$ cat config.mk
export PLATFORM = ihp-sg13g2
export DESIGN_NAME = instr_fetch
export DESIGN_NICKNAME = d
export VERILOG_FILES = /design/src/rtl/instr_fetch_pkg.sv /design/src/rtl/fetch_skid_buf.sv /design/src/rtl/instr_fetch.sv
export SDC_FILE = /design/constraint.sdc
export NUM_CORES = 1
export LEC_CHECK = 0
export ABC_AREA = 1
export BUFFER_PORTS_ARGS = -buffer_cell sg13g2_buf_4
export CAP_MARGIN = 20
export CORE_MARGIN = 17
export CORE_UTILIZATION = 55
export DETAILED_ROUTE_END_ITERATION = 10
export GPL_TIMING_DRIVEN = 0
export PLACE_DENSITY_LB_ADDON = 0.1
export SYNTH_ARGS = -nofsm -noshare
export SYNTH_HDL_FRONTEND = slang
export SYNTH_HIERARCHICAL = 1
export SYNTH_SLANG_ARGS = --single-unit
$ cat constraint.sdc
create_clock -name clk -period 1.5 [get_ports clk]
set_input_delay 0.075 -clock clk [delete_from_list [all_inputs] [get_ports clk]]
set_output_delay 0.075 -clock clk [all_outputs]
set_load 0.005 [all_outputs]
$ cat src/rtl/instr_fetch_pkg.sv
// Shared definitions for the instruction fetch slice: RISC-V field positions,
// the canonical NOP encoding and the fetch FSM state constants.
package instr_fetch_pkg;

    localparam int unsigned OpcodeLo = 0;
    localparam int unsigned OpcodeHi = 6;
    localparam int unsigned RdLo     = 7;
    localparam int unsigned RdHi     = 11;
    localparam int unsigned Rs1Lo    = 15;
    localparam int unsigned Rs1Hi    = 19;
    localparam int unsigned Rs2Lo    = 20;
    localparam int unsigned Rs2Hi    = 24;

    // addi x0, x0, 0
    localparam logic [31:0] InstrNop = 32'h0000_0013;

    typedef logic [0:0] fetch_state_t;
    localparam fetch_state_t StRun   = 1'b0;
    localparam fetch_state_t StStall = 1'b1;

endpackage

$ cat src/rtl/fetch_skid_buf.sv
// One-entry skid register holding a fetched word and its PC while decode stalls.
// Flush wins over load, load wins over unload.
module fetch_skid_buf
    import instr_fetch_pkg::*;
(
    input  logic        clk,
    input  logic        rst_n,
    input  logic        load_i,
    input  logic        flush_i,
    input  logic        unload_i,
    input  logic [31:0] data_i,
    input  logic [31:0] pc_i,
    output logic        valid_o,
    output logic [31:0] data_o,
    output logic [31:0] pc_o
);

    logic        valid_q, valid_d;
    logic [31:0] data_q, data_d;
    logic [31:0] pc_q, pc_d;

    always_comb begin
        valid_d = valid_q;
        data_d  = data_q;
        pc_d    = pc_q;
        if (flush_i) begin
            valid_d = 1'b0;
        end else if (load_i) begin
            valid_d = 1'b1;
            data_d  = data_i;
            pc_d    = pc_i;
        end else if (unload_i) begin
            valid_d = 1'b0;
        end
    end

    always_ff @(posedge clk or negedge rst_n) begin
        if (!rst_n) begin
            valid_q <= 1'b0;
            data_q  <= InstrNop;
            pc_q    <= 32'h0;
        end else begin
            valid_q <= valid_d;
            data_q  <= data_d;
            pc_q    <= pc_d;
        end
    end

    assign valid_o = valid_q;
    assign data_o  = data_q;
    assign pc_o    = pc_q;

endmodule

$ cat src/rtl/instr_fetch.sv
// PC sequencer and fetch front end: one instruction per cycle from a registered
// instruction memory, stall absorption via a skid entry, redirect squashing.
module instr_fetch
    import instr_fetch_pkg::*;
#(
    parameter logic [31:0] RESET_PC   = 32'h0000_0000,
    parameter int unsigned IMEM_BYTES = 256
) (
    input  logic        clk,
    input  logic        rst_n,
    output logic [31:0] imem_addr,
    input  logic [31:0] imem_dout,
    input  logic        stall,
    input  logic        redirect_valid,
    input  logic [31:0] redirect_pc,
    output logic        inst_valid,
    output logic [31:0] inst,
    output logic [31:0] inst_pc,
    output logic [6:0]  opcode,
    output logic [4:0]  rd,
    output logic [4:0]  rs1,
    output logic [4:0]  rs2,
    output logic        misalign_err
);

    localparam logic [31:0] AddrMask = 32'(IMEM_BYTES - 32'd1);

    fetch_state_t state_q, state_d;
    logic [31:0]  pc_q, pc_d;
    logic [31:0]  req_pc_q, req_pc_d;
    logic         req_valid_q, req_valid_d;
    logic [31:0]  inst_q, inst_d;
    logic [31:0]  inst_pc_q, inst_pc_d;
    logic         inst_valid_q, inst_valid_d;
    logic         misalign_q, misalign_d;

    logic         skid_load, skid_flush, skid_unload;
    logic         skid_valid;
    logic [31:0]  skid_data, skid_pc;

    logic [31:0]  pc_next, redirect_target;

    assign pc_next         = (pc_q + 32'd4) & AddrMask;
    assign redirect_target = {redirect_pc[31:2], 2'b00} & AddrMask;

    always_comb begin
        state_d      = state_q;
        pc_d         = pc_q;
        req_pc_d     = req_pc_q;
        req_valid_d  = req_valid_q;
        inst_d       = inst_q;
        inst_pc_d    = inst_pc_q;
        inst_valid_d = inst_valid_q;
        misalign_d   = 1'b0;
        skid_load    = 1'b0;
        skid_flush   = 1'b0;
        skid_unload  = 1'b0;

        if (redirect_valid) begin
            // Whatever the memory returns next belongs to the old path; req_valid=0 drops it.
            pc_d         = redirect_target;
            req_valid_d  = 1'b0;
            inst_valid_d = 1'b0;
            skid_flush   = 1'b1;
            state_d      = StRun;
            misalign_d   = |redirect_pc[1:0];
        end else if (state_q == StRun) begin
            if (!stall) begin
                inst_d       = imem_dout;
                inst_pc_d    = req_pc_q;
                inst_valid_d = req_valid_q;
                req_pc_d     = pc_q;
                req_valid_d  = 1'b1;
                pc_d         = pc_next;
            end else begin
                skid_load   = req_valid_q;
                req_valid_d = 1'b0;
                state_d     = StStall;
            end
        end else if (!stall) begin
            // Release: skid feeds decode while the held pc is refetched, so no bubble.
            inst_d       = skid_data;
            inst_pc_d    = skid_pc;
            inst_valid_d = skid_valid;
            skid_unload  = 1'b1;
            req_pc_d     = pc_q;
            req_valid_d  = 1'b1;
            pc_d         = pc_next;
            state_d      = StRun;
        end
    end

    always_ff @(posedge clk or negedge rst_n) begin
        if (!rst_n) begin
            state_q      <= StRun;
            pc_q         <= RESET_PC;
            req_pc_q     <= 32'h0;
            req_valid_q  <= 1'b0;
            inst_q       <= 32'h0;
            inst_pc_q    <= 32'h0;
            inst_valid_q <= 1'b0;
            misalign_q   <= 1'b0;
        end else begin
            state_q      <= state_d;
            pc_q         <= pc_d;
            req_pc_q     <= req_pc_d;
            req_valid_q  <= req_valid_d;
            inst_q       <= inst_d;
            inst_pc_q    <= inst_pc_d;
            inst_valid_q <= inst_valid_d;
            misalign_q   <= misalign_d;
        end
    end

    fetch_skid_buf u_skid (
        .clk      (clk),
        .rst_n    (rst_n),
        .load_i   (skid_load),
        .flush_i  (skid_flush),
        .unload_i (skid_unload),
        .data_i   (imem_dout),
        .pc_i     (req_pc_q),
        .valid_o  (skid_valid),
        .data_o   (skid_data),
        .pc_o     (skid_pc)
    );

    assign imem_addr    = pc_q;
    assign inst_valid   = inst_valid_q;
    assign inst         = inst_q;
    assign inst_pc      = inst_pc_q;
    assign opcode       = inst_q[OpcodeHi:OpcodeLo];
    assign rd           = inst_q[RdHi:RdLo];
    assign rs1          = inst_q[Rs1Hi:Rs1Lo];
    assign rs2          = inst_q[Rs2Hi:Rs2Lo];
    assign misalign_err = misalign_q;

endmodule

======== Word level (Yosys, flattened, before mapping) ========
Index checks and enable logic that the tools add are counted.
word-level totals
  input bits .............................. 68
  bits in registers ....................... 197
  output and inout port bits .............. 120
operators by class
  bitwise logic cells ..................... 3
  multiplexer cells ....................... 28
  add/sub/neg operators ................... 1
  reductions and logical operators ........ 4
  equality and inequality tests ........... 2
operator list
  cell                   number
  $mux W32               8
  $mux W1                20
  $add A8 B3 Y8 const B  1
  $reduce_and A2 Y1      2
  $ne A3 B3 Y1 const B   1
  $not A1 Y1             3
  $reduce_bool A3 Y1     1
  $ne A2 B1 Y1 const B   1
  $reduce_or A2 Y1       1

======== Logic depth before layout (Yosys ltp) ========
Gate-level depths: netlist (run 1).
  depth after elaboration ................. 6
  depth in mapped cells ................... 10

======== Cells and area by module ========
Netlist (run 1), hierarchy kept.
by module, submodules not included
  module          area an instance (um^2)  times used  sequential area each (um^2)  cells each
  instr_fetch     7020.1                   1           3919.1                       442
  fetch_skid_buf  4987.8                   1           3184.3                       289

======== Worst setup path before layout (run 1) ========
No wires, ideal clock.
  kind .................................... flip-flop to flip-flop
  start ................................... reg state_q
  end ..................................... reg u_skid.pc_q[12] (netlist: u_skid/pc_o[12])
  required time ........................... 1381 ps
  period minus slack after synthesis ...... 988 ps
  setup slack ............................. 512 ps
  buffers on the path ..................... 4
  data arrival time ....................... 869 ps
  setup time .............................. 119 ps
  stages on the path, launching flop included .. 11
  cell sequence ........................... dfrbpq_1 -> buf_8 -> inv_1 -> nand3_1 -> nor2_1 -> buf_8 -> nand2_2 -> buf_8 -> buf_4 -> nand2_1 -> nand2_1
between the ends
  word-level cells in the longest chain between the ends .. 3
RTL lines
  what                         line                  text
  start, declared              instr_fetch.sv:28     fetch_state_t state_q, state_d;
  start signal, assigned       instr_fetch.sv:95     state_q <= StRun;
  start signal, assigned       instr_fetch.sv:104    state_q <= state_d;
  $mux W1                      instr_fetch.sv:67     end else if (state_q == StRun) begin
  $mux W1                      instr_fetch.sv:59     if (redirect_valid) begin
  net skid_load                instr_fetch.sv:37     logic skid_load, skid_flush, skid_unload;
  $reduce_and A2 Y1 (no line)  --
  end signal, assigned         fetch_skid_buf.sv:45  pc_q <= pc_d;
  end, declared                fetch_skid_buf.sv:20  logic [31:0] pc_q, pc_d;
The timed path passes the listed nets, and every way through them passes these cells.
A chain may end at the register's enable or synchronous reset.

======== Final worst setup path (run 1) ========
  start ................................... reg state_q
  end ..................................... reg u_skid.data_q[5] (netlist: u_skid/data_o[5])
between the ends
  word-level cells in the longest chain between the ends .. 3
RTL lines
  what                         line                  text
  $mux W1                      instr_fetch.sv:67
  $mux W1                      instr_fetch.sv:59
  net skid_load                instr_fetch.sv:37
  $reduce_and A2 Y1 (no line)  --
  end signal, assigned         fetch_skid_buf.sv:40  data_q <= InstrNop;
  end signal, assigned         fetch_skid_buf.sv:44  data_q <= data_d;
  end, declared                fetch_skid_buf.sv:19  logic [31:0] data_q, data_d;
The timed path passes the listed nets, and every way through them passes these cells.

==> results of run 1 <==
-- area by class of cell --
| class | instances | area [um^2] | share of cell area |
|---|---|---|---|
| sequential | 145 | 7110 | 0.411 |
| clock inverter | 15 | 81.6 | 0.00473 |
| clock buffer | 49 | 1500 | 0.0871 |
| inverter | 82 | 468 | 0.0271 |
| tie | 52 | 377 | 0.0218 |
| multi-input combinational | 411 | 3540 | 0.205 |
| buffer | 92 | 902 | 0.0522 |
| timing repair buffer | 261 | 3300 | 0.191 |
-- routing by layer --
metal	up-vias	share of wire
Metal4	0	0.033
Metal5	-	0
Metal2	2919	0.54
Metal3	167	0.43
Metal1	3121	-
-- where the power goes --
part / switching, uW / internal, uW
registers: 269 / 6030
logic: 576 / 695
clock network: 1420 / 3190
-- worst min-delay path by stage --
stage	from	end	slack, ns	cells past startpoint
after floorplan	rst_n	imem_addr[2]	0.17	0
after global placement	redirect_pc[1]	misalign_err	0.25	3
after detailed placement	imem_dout[30]	u_skid/data_o[30]	0.26	3
after CTS	redirect_pc[7]	imem_addr[7]	0.01	4
after global routing	redirect_pc[7]	imem_addr[7]	0.02	4
final	redirect_pc[7]	imem_addr[7]	0.02	4
-- cell usage in the layout (no fill, tap or decap), types with 12 or more instances in the layout --
cell type / n
a22oi_1: 44
buf_8: 40
nand2_1: 185
dfrbpq_1: 144
buf_16: 17
buf_4: 151
inv_1: 93
o21ai_1: 30
a21oi_1: 42
dlygate4sd3_1: 41
buf_1: 141
nand3_1: 67
tielo: 52
buf_2: 12
nand2_2: 21
-- tightest hold or removal path, stage by stage --
cell	delay (ns)
buf_4	0.06
a22oi_1	0.07
nor2b_1	0.09
nand2_1	0.03
-- sequential cells by signal, summed over array words and instances, names as in the netlist --
register        cells
inst               32
inst_pc            32
u_skid/data_o      32
u_skid/pc_o        32
imem_addr           6
req_pc_q            6
inst_valid          1
misalign_err        1
req_valid_q         1
state_q             1
u_skid/valid_o      1
-- cell families after synthesis --
kind of cell	after synthesis
simple gates	291
buf+inv	174
flops	145
compound gates	116
xor+xnor	2
mux	2
other cells	1
-- through the flow --
stage / cells / total power, uW / setup TNS, ns / worst slack [ns] / cell area (um^2)
5_1_grt: 1107 / 12600 / 0 / 0.00794 / 17300
4_1_cts: 1109 / 12200 / 0 / 0.00248 / 17300
6_report: 1107 / 12200 / 0 / 0.101 / 17300
3_3_place_gp: 919 / 7390 / 0 / 0.249 / 14400
3_5_place_dp: 991 / 7500 / -16.84 / -0.470 / 14900
2_1_floorplan: 782 / 6760 / 0 / 0.512 / 12400
-- timing repair --
item,4_1_cts,5_1_grt
hold endpoints to repair,72,0
hold buffers,41,0
resized for setup,9,6
setup endpoints to repair,56,27
pin swaps,0,3
setup buffers,13,1
==> metrics.md, run 1 <==
| Metric | Value |
|---|---|
| Status | `complete, but fails checks` |
| Failing checks | `max-fanout violations` |
| Util after Layout | `0.816` |
| Simple-gate portion of the synthesized area | `0.195` |
| Core Area | `21200 um^2` |
| Die X | `~180 um` |
| Global route overflow | `0` |
| End of the critical path | `u_skid/data_o[5]` |
| CTS sink cnt | `145` |
| Yosys warnings | `4` |
| Cell taking the most area after synthesis | `dfrbpq_1` |
| Worst hold path class | `input pin to flip-flop` |
| Most instantiated cells after synthesis | `nand2_1, dfrbpq_1, inv_1` |
| Initial antenna violation count | `0` |
| Buffers & Inverters on Critical Path | `8` |
| Largest net degree at the start of global routing | `17` |
| Number of global-route vias before repair | `6484` |
| CP Cell Sequence | `buf_8, inv_4, nand3_1, nor2_2, buf_8, buf_8, nand2_2, buf_8, buf_4, buf_4, buf_2, nand2_1, nand2_1` |
| Metal3 usage | `0.177` |
| Final Wtd Congestion | `around 0.55` |
| Vias | `6207` |
| Worst ir drop on vdd | `a little under 10 mV` |
| Area delta synth->final | `43.9%` |
| Register-to-register setup slack | `between 0.1 and 0.15 ns` |
| Post-synthesis sequential area ratio | `0.592` |
| Total of max-cap violations | `0` |
| Reg2Reg Capture Point | `u_skid/data_o[5]` |
| Drt first pass iters | `5` |
| Post-DP HPWL | `between 20 and 25 mm` |
| Startpoint Class | `flip-flop` |
| Worst path required time | `about 1.8 ns` |
| IO buf count | `137` |
| Initial cell density of the core | `0.567` |
| Most frequent cell on the critical path | `buf_8` |
| XOR/XNOR share of the synthesized area | `0.00242` |
| Die ar. | `33000 um^2` |
| FP Rows | `38` |
| Layout cell share with drive strength beyond 1 | `0.226` |
| IO Pins | `188` |
| Initial DRC count | `392` |
| CP max stage delay | `0.18 ns` |
| N_taps | `0` |
| Final worst path period share | `0.933` |
| Worst-case clock buffer depth | `3` |
| Max-fanout violation count | `1` |
| Final hold vios | `0` |
| CP top delay family | `buffers and inverters` |
| Worst-path clk slew | `approximately 0.03 ns` |
| Gr usage total | `0.119` |
| Largest family of logic cells by synthesized area | `simple AND/OR/NAND/NOR gates` |
| Maximum fanout along the worst path | `8` |
| Clock Skews | `around 0.0066 ns` |
| Leak pwr | `just over 0.4 uW` |
| First-pass GRT wire length | `45.3 mm` |
| Largest cells by area after synthesis | `dfrbpq_1, nand2_1, nand3_1, a22oi_1, buf_1` |
| Synthesized flop and latch total | `145` |
| H-tree Lvls | `5` |
| Final Max Tran Viols | `0` |
| RSZ-0062 raised after global routing | `no` |
| Gr busiest metal | `Metal2` |
| Endpoint class of the critical path | `flip-flop` |
| Slew headroom | `0.895` |
| Worst Hold Slack | `0.0249 ns` |
| Setup violators final | `0` |
| Wirelength per Cell | `25.8 um` |
| Routed Metal2 length | `~15 mm` |
| Metal3 WL post-DR | `around 12 mm` |
| Avg Cell Area, Syn | `16.4 um^2` |
| Yosys top cell area share | `0.592` |
| Synth Flop Type | `dfrbpq_1` |
| FILL cells | `just under 800` |
| DRC viols | `0` |
| # diodes | `0` |
| CTS tree | `built` |
| Critical Path Start | `state_q` |
| Fmax | `a little over 700 MHz` |
| Final wirelength | `28.5 mm` |
| DRT antenna net count | `0` |
| Crit path depth | `13` |
| Mux share of post-synthesis cell area | `0.00302` |
| Metal4 wire len | `939 um` |
| Worst-case reg-to-reg path depth | `13` |
| Vias per cell | `5.61` |
| Critical path class | `flip-flop to flip-flop` |
| Post-synthesis compound-gate area fraction | `0.0941` |
| Cell Area, Synth | `12000 um^2` |
| Crit Reg-Reg Startpoint | `state_q` |
| Critical-path top delay cell | `dfrbpq_2` |
| Actual slew at the worst max-slew pin | `0.264 ns` |
| Minimum clock period | `1.40 ns` |
| Metal2 Use GR | `0.312` |
| Synth cell types | `22` |
| Clock buffer count from CTS | `49` |
| Nets | `1162` |
| Skew-Pair Late Insertion Delay | `between 0.3 and 0.4 ns` |
| Root buffer cell | `buf_8` |
| Top-count cell post-synth | `nand2_1` |
| Die Ht | `182 um` |
| PwrDens | `705 nW/um^2` |
| Metal4 Use GR | `0.000271` |
| Synth Instances | `between 700 and 800` |
| Crit path DAT | `1.65 ns` |
Power figures use the tool's default switching activity.
==> run 2, diff against run 1 <==
==> constraint.sdc (replaced) <==
create_clock -name clk -period 1.5 [get_ports clk]
set_input_delay 0.3 -clock clk [delete_from_list [all_inputs] [get_ports clk]]
set_output_delay 0.3 -clock clk [all_outputs]
set_load 0.005 [all_outputs]
==> metrics.md, run 2 (synthesized netlist as in run 1, its figures left out) <==
| Metric | Value |
|---|---|
| H-tree Lvls | `5 (unchanged)` |
| Max-fanout violation count | `1 (unchanged)` |
| Core Area | `21200 um^2 (unchanged)` |
| IO buf count | `137 (unchanged)` |
| Total of max-cap violations | `0 (unchanged)` |
| Final wirelength | `27.6 mm (-3.2%)` |
| Post-Place Cells | `991 (unchanged)` |
| Routed Metal2 length | `14.8 mm (-3.8%)` |
| Hold buffers post-CTS | `0 (-100%)` |
| Initial cell density of the core | `0.567 (unchanged)` |
| N_taps | `0 (unchanged)` |
| Worst Hold Slack | `0.108 ns (+0.0831 ns)` |
| DRT antenna net count | `0 (unchanged)` |
| Final worst path period share | `0.936 (+0.00319)` |
| Nets | `1121 (-3.5%)` |
| CTS tree | `built` |
| Fmax | `712 MHz (-0.34%)` |
| Worst-path clk slew | `0.03 ns (about the same)` |
| Critical Path Start | `state_q` |
| Endpoint class of the critical path | `flip-flop` |
| Critical path class | `flip-flop to flip-flop` |
| Util after Layout | `0.785 (-0.0315)` |
| Metal3 WL post-DR | `12.0 mm (-1.4%)` |
| Die Ht | `182 um (unchanged)` |
| Vias | `5981 (-3.6%)` |
| Gr usage total | `0.115 (-0.00390)` |
| Most frequent cells in the layout | `nand2_1, buf_4, dfrbpq_1` |
| Wirelength per Cell | `25.9 um (+0.48%)` |
| Leak pwr | `0.425 uW (+5.4%)` |
| Final hold vios | `0 (unchanged)` |
| Actual slew at the worst max-slew pin | `0.260 ns (-0.00365 ns)` |
| Most common cell after layout, fill and taps aside | `nand2_1` |
| Post-route setup slack | `0.0958 ns (-0.00478 ns)` |
| Final Max Tran Viols | `0 (unchanged)` |
| Crit Reg-Reg Startpoint | `state_q` |
| Startpoint Class | `flip-flop` |
| Worst path required time | `1.75 ns (about the same)` |
| Initial DRC count | `317 (-19%)` |
| Finished Layout Cells | `1066 (-3.7%)` |
| Setup violators final | `0 (unchanged)` |
| Worst ir drop on vdd | `8.41 mV (-15%)` |
| Drt first pass iters | `5 (unchanged)` |
| PwrDens | `729 nW/um^2 (+3.4%)` |
| FP Rows | `38 (unchanged)` |
| Area delta synth->final | `38.3%` |
| Metal4 wire len | `777 um (-17%)` |
| Highest metal used | `Metal4` |
| Minimum clock period | `1.40 ns (+0.00478 ns)` |
| Maximum fanout along the worst path | `8 (unchanged)` |
| Crit path DAT | `1.65 ns (about the same)` |
| Worst hold path class | `input pin to flip-flop` |
| Vias per cell | `5.61 (about the same)` |
| Clock buffer count from CTS | `49 (unchanged)` |
| IO Pins | `188 (unchanged)` |
| Initial antenna violation count | `0 (unchanged)` |
| RSZ-0062 raised after global routing | `no` |
| Skew-Pair Late Insertion Delay | `0.37 ns (about the same)` |
| Failing checks | `max-fanout violations` |
| Worst-case clock buffer depth | `3 (unchanged)` |
| CTS sink cnt | `145 (unchanged)` |
| Clock Skews | `0.00695 ns (+0.000349 ns)` |
| Number of global-route vias before repair | `6280 (-3.1%)` |
| Largest net degree at the start of global routing | `17 (unchanged)` |
| # diodes | `0 (unchanged)` |
| Layout cell share with drive strength beyond 1 | `0.235 (+0.00962)` |
| Die X | `182 um (unchanged)` |
| Final Wtd Congestion | `0.553 (unchanged)` |
| Place WS | `-0.695 ns (-0.225 ns)` |
| Status | `complete, but fails checks` |
| TNS Setup | `0 ns (unchanged)` |
| Global route overflow | `0 (unchanged)` |
| DRC viols | `0 (unchanged)` |
| Slew headroom | `0.896 (+0.00145)` |
| Die ar. | `33000 um^2 (unchanged)` |
| Root buffer cell | `buf_8` |
| First-pass GRT wire length | `43.8 mm (-3.5%)` |
| Post-DP HPWL | `21.1 mm (unchanged)` |
| Worst Hold Launch | `imem_dout[11]` |
-- run 2: cell count changes in the layout (fill, tap and decap cells not counted), sizes merged --
| cell | before | now |
|---|---|---|
| dlygate4sd3 | 41 | 0 |
-- run 2: critical path, stage by stage, from the launching register on --
cell and delay [ns]:
dfrbpq_2 0.18, buf_8 0.08, inv_4 0.03, nand3_1 0.13, nor2_2 0.10, buf_8 0.09, buf_8 0.08, nand2_2 0.08
buf_8 0.10, buf_4 0.10, buf_4 0.09, buf_2 0.11, nand2_1 0.05, nand2_1 0.05
-- run 2: area by class of cell --
| class | instances | area (um^2) |
|---|---|---|
| buffer | 92 | 902 |
| multi-input combinational | 411 | 3540 |
| inverter | 82 | 468 |
| sequential | 145 | 7110 |
| clock buffer | 49 | 1500 |
| tie | 52 | 377 |
| timing repair buffer | 220 | 2630 |
| clock inverter | 15 | 81.6 |
| fill | 864 | 4560 |
-- run 2: report_power, final --
group	internal, uW	total, uW	switching [uW]
clock	3190	4610	1420
sequential	6030	6300	266
combinational	638	1190	557
-- run 2: path summary, 6_finish.rpt --
check	endpoint	slack, ns	cells after the start
setup reg to reg	u_skid/data_o[2]	0.1	13
hold / removal	u_skid/data_o[11]	0.11	3
setup / recovery	u_skid/data_o[2]	0.1	13
hold reg to reg	u_skid/pc_o[31]	0.29	2
min in group asynchronous	u_skid/data_o[4]	0.26	2
max in group asynchronous	inst[4]	0.60	4
-- run 2: routing by layer --
layer   track usage  vias up
Metal2        0.298     2806
Metal1            -     3045
Metal4     0.000271        0
Metal3        0.175      130
Metal5            0        -
-- run 2: what timing repair did --
item / in CTS / in global routing
pin swaps: 0 / 3
resized for setup: 9 / 7
setup endpoints to repair: 56 / 27
gates cloned: 0 / 0
setup buffers: 13 / 1
-- run 2: through the flow --
step	area, um^2	power [uW]
detailed placement	14900	7500
floorplan	12400	6760
CTS	16600	12100
finish	16600	12100
global route	16600	12500
global placement	14400	7390
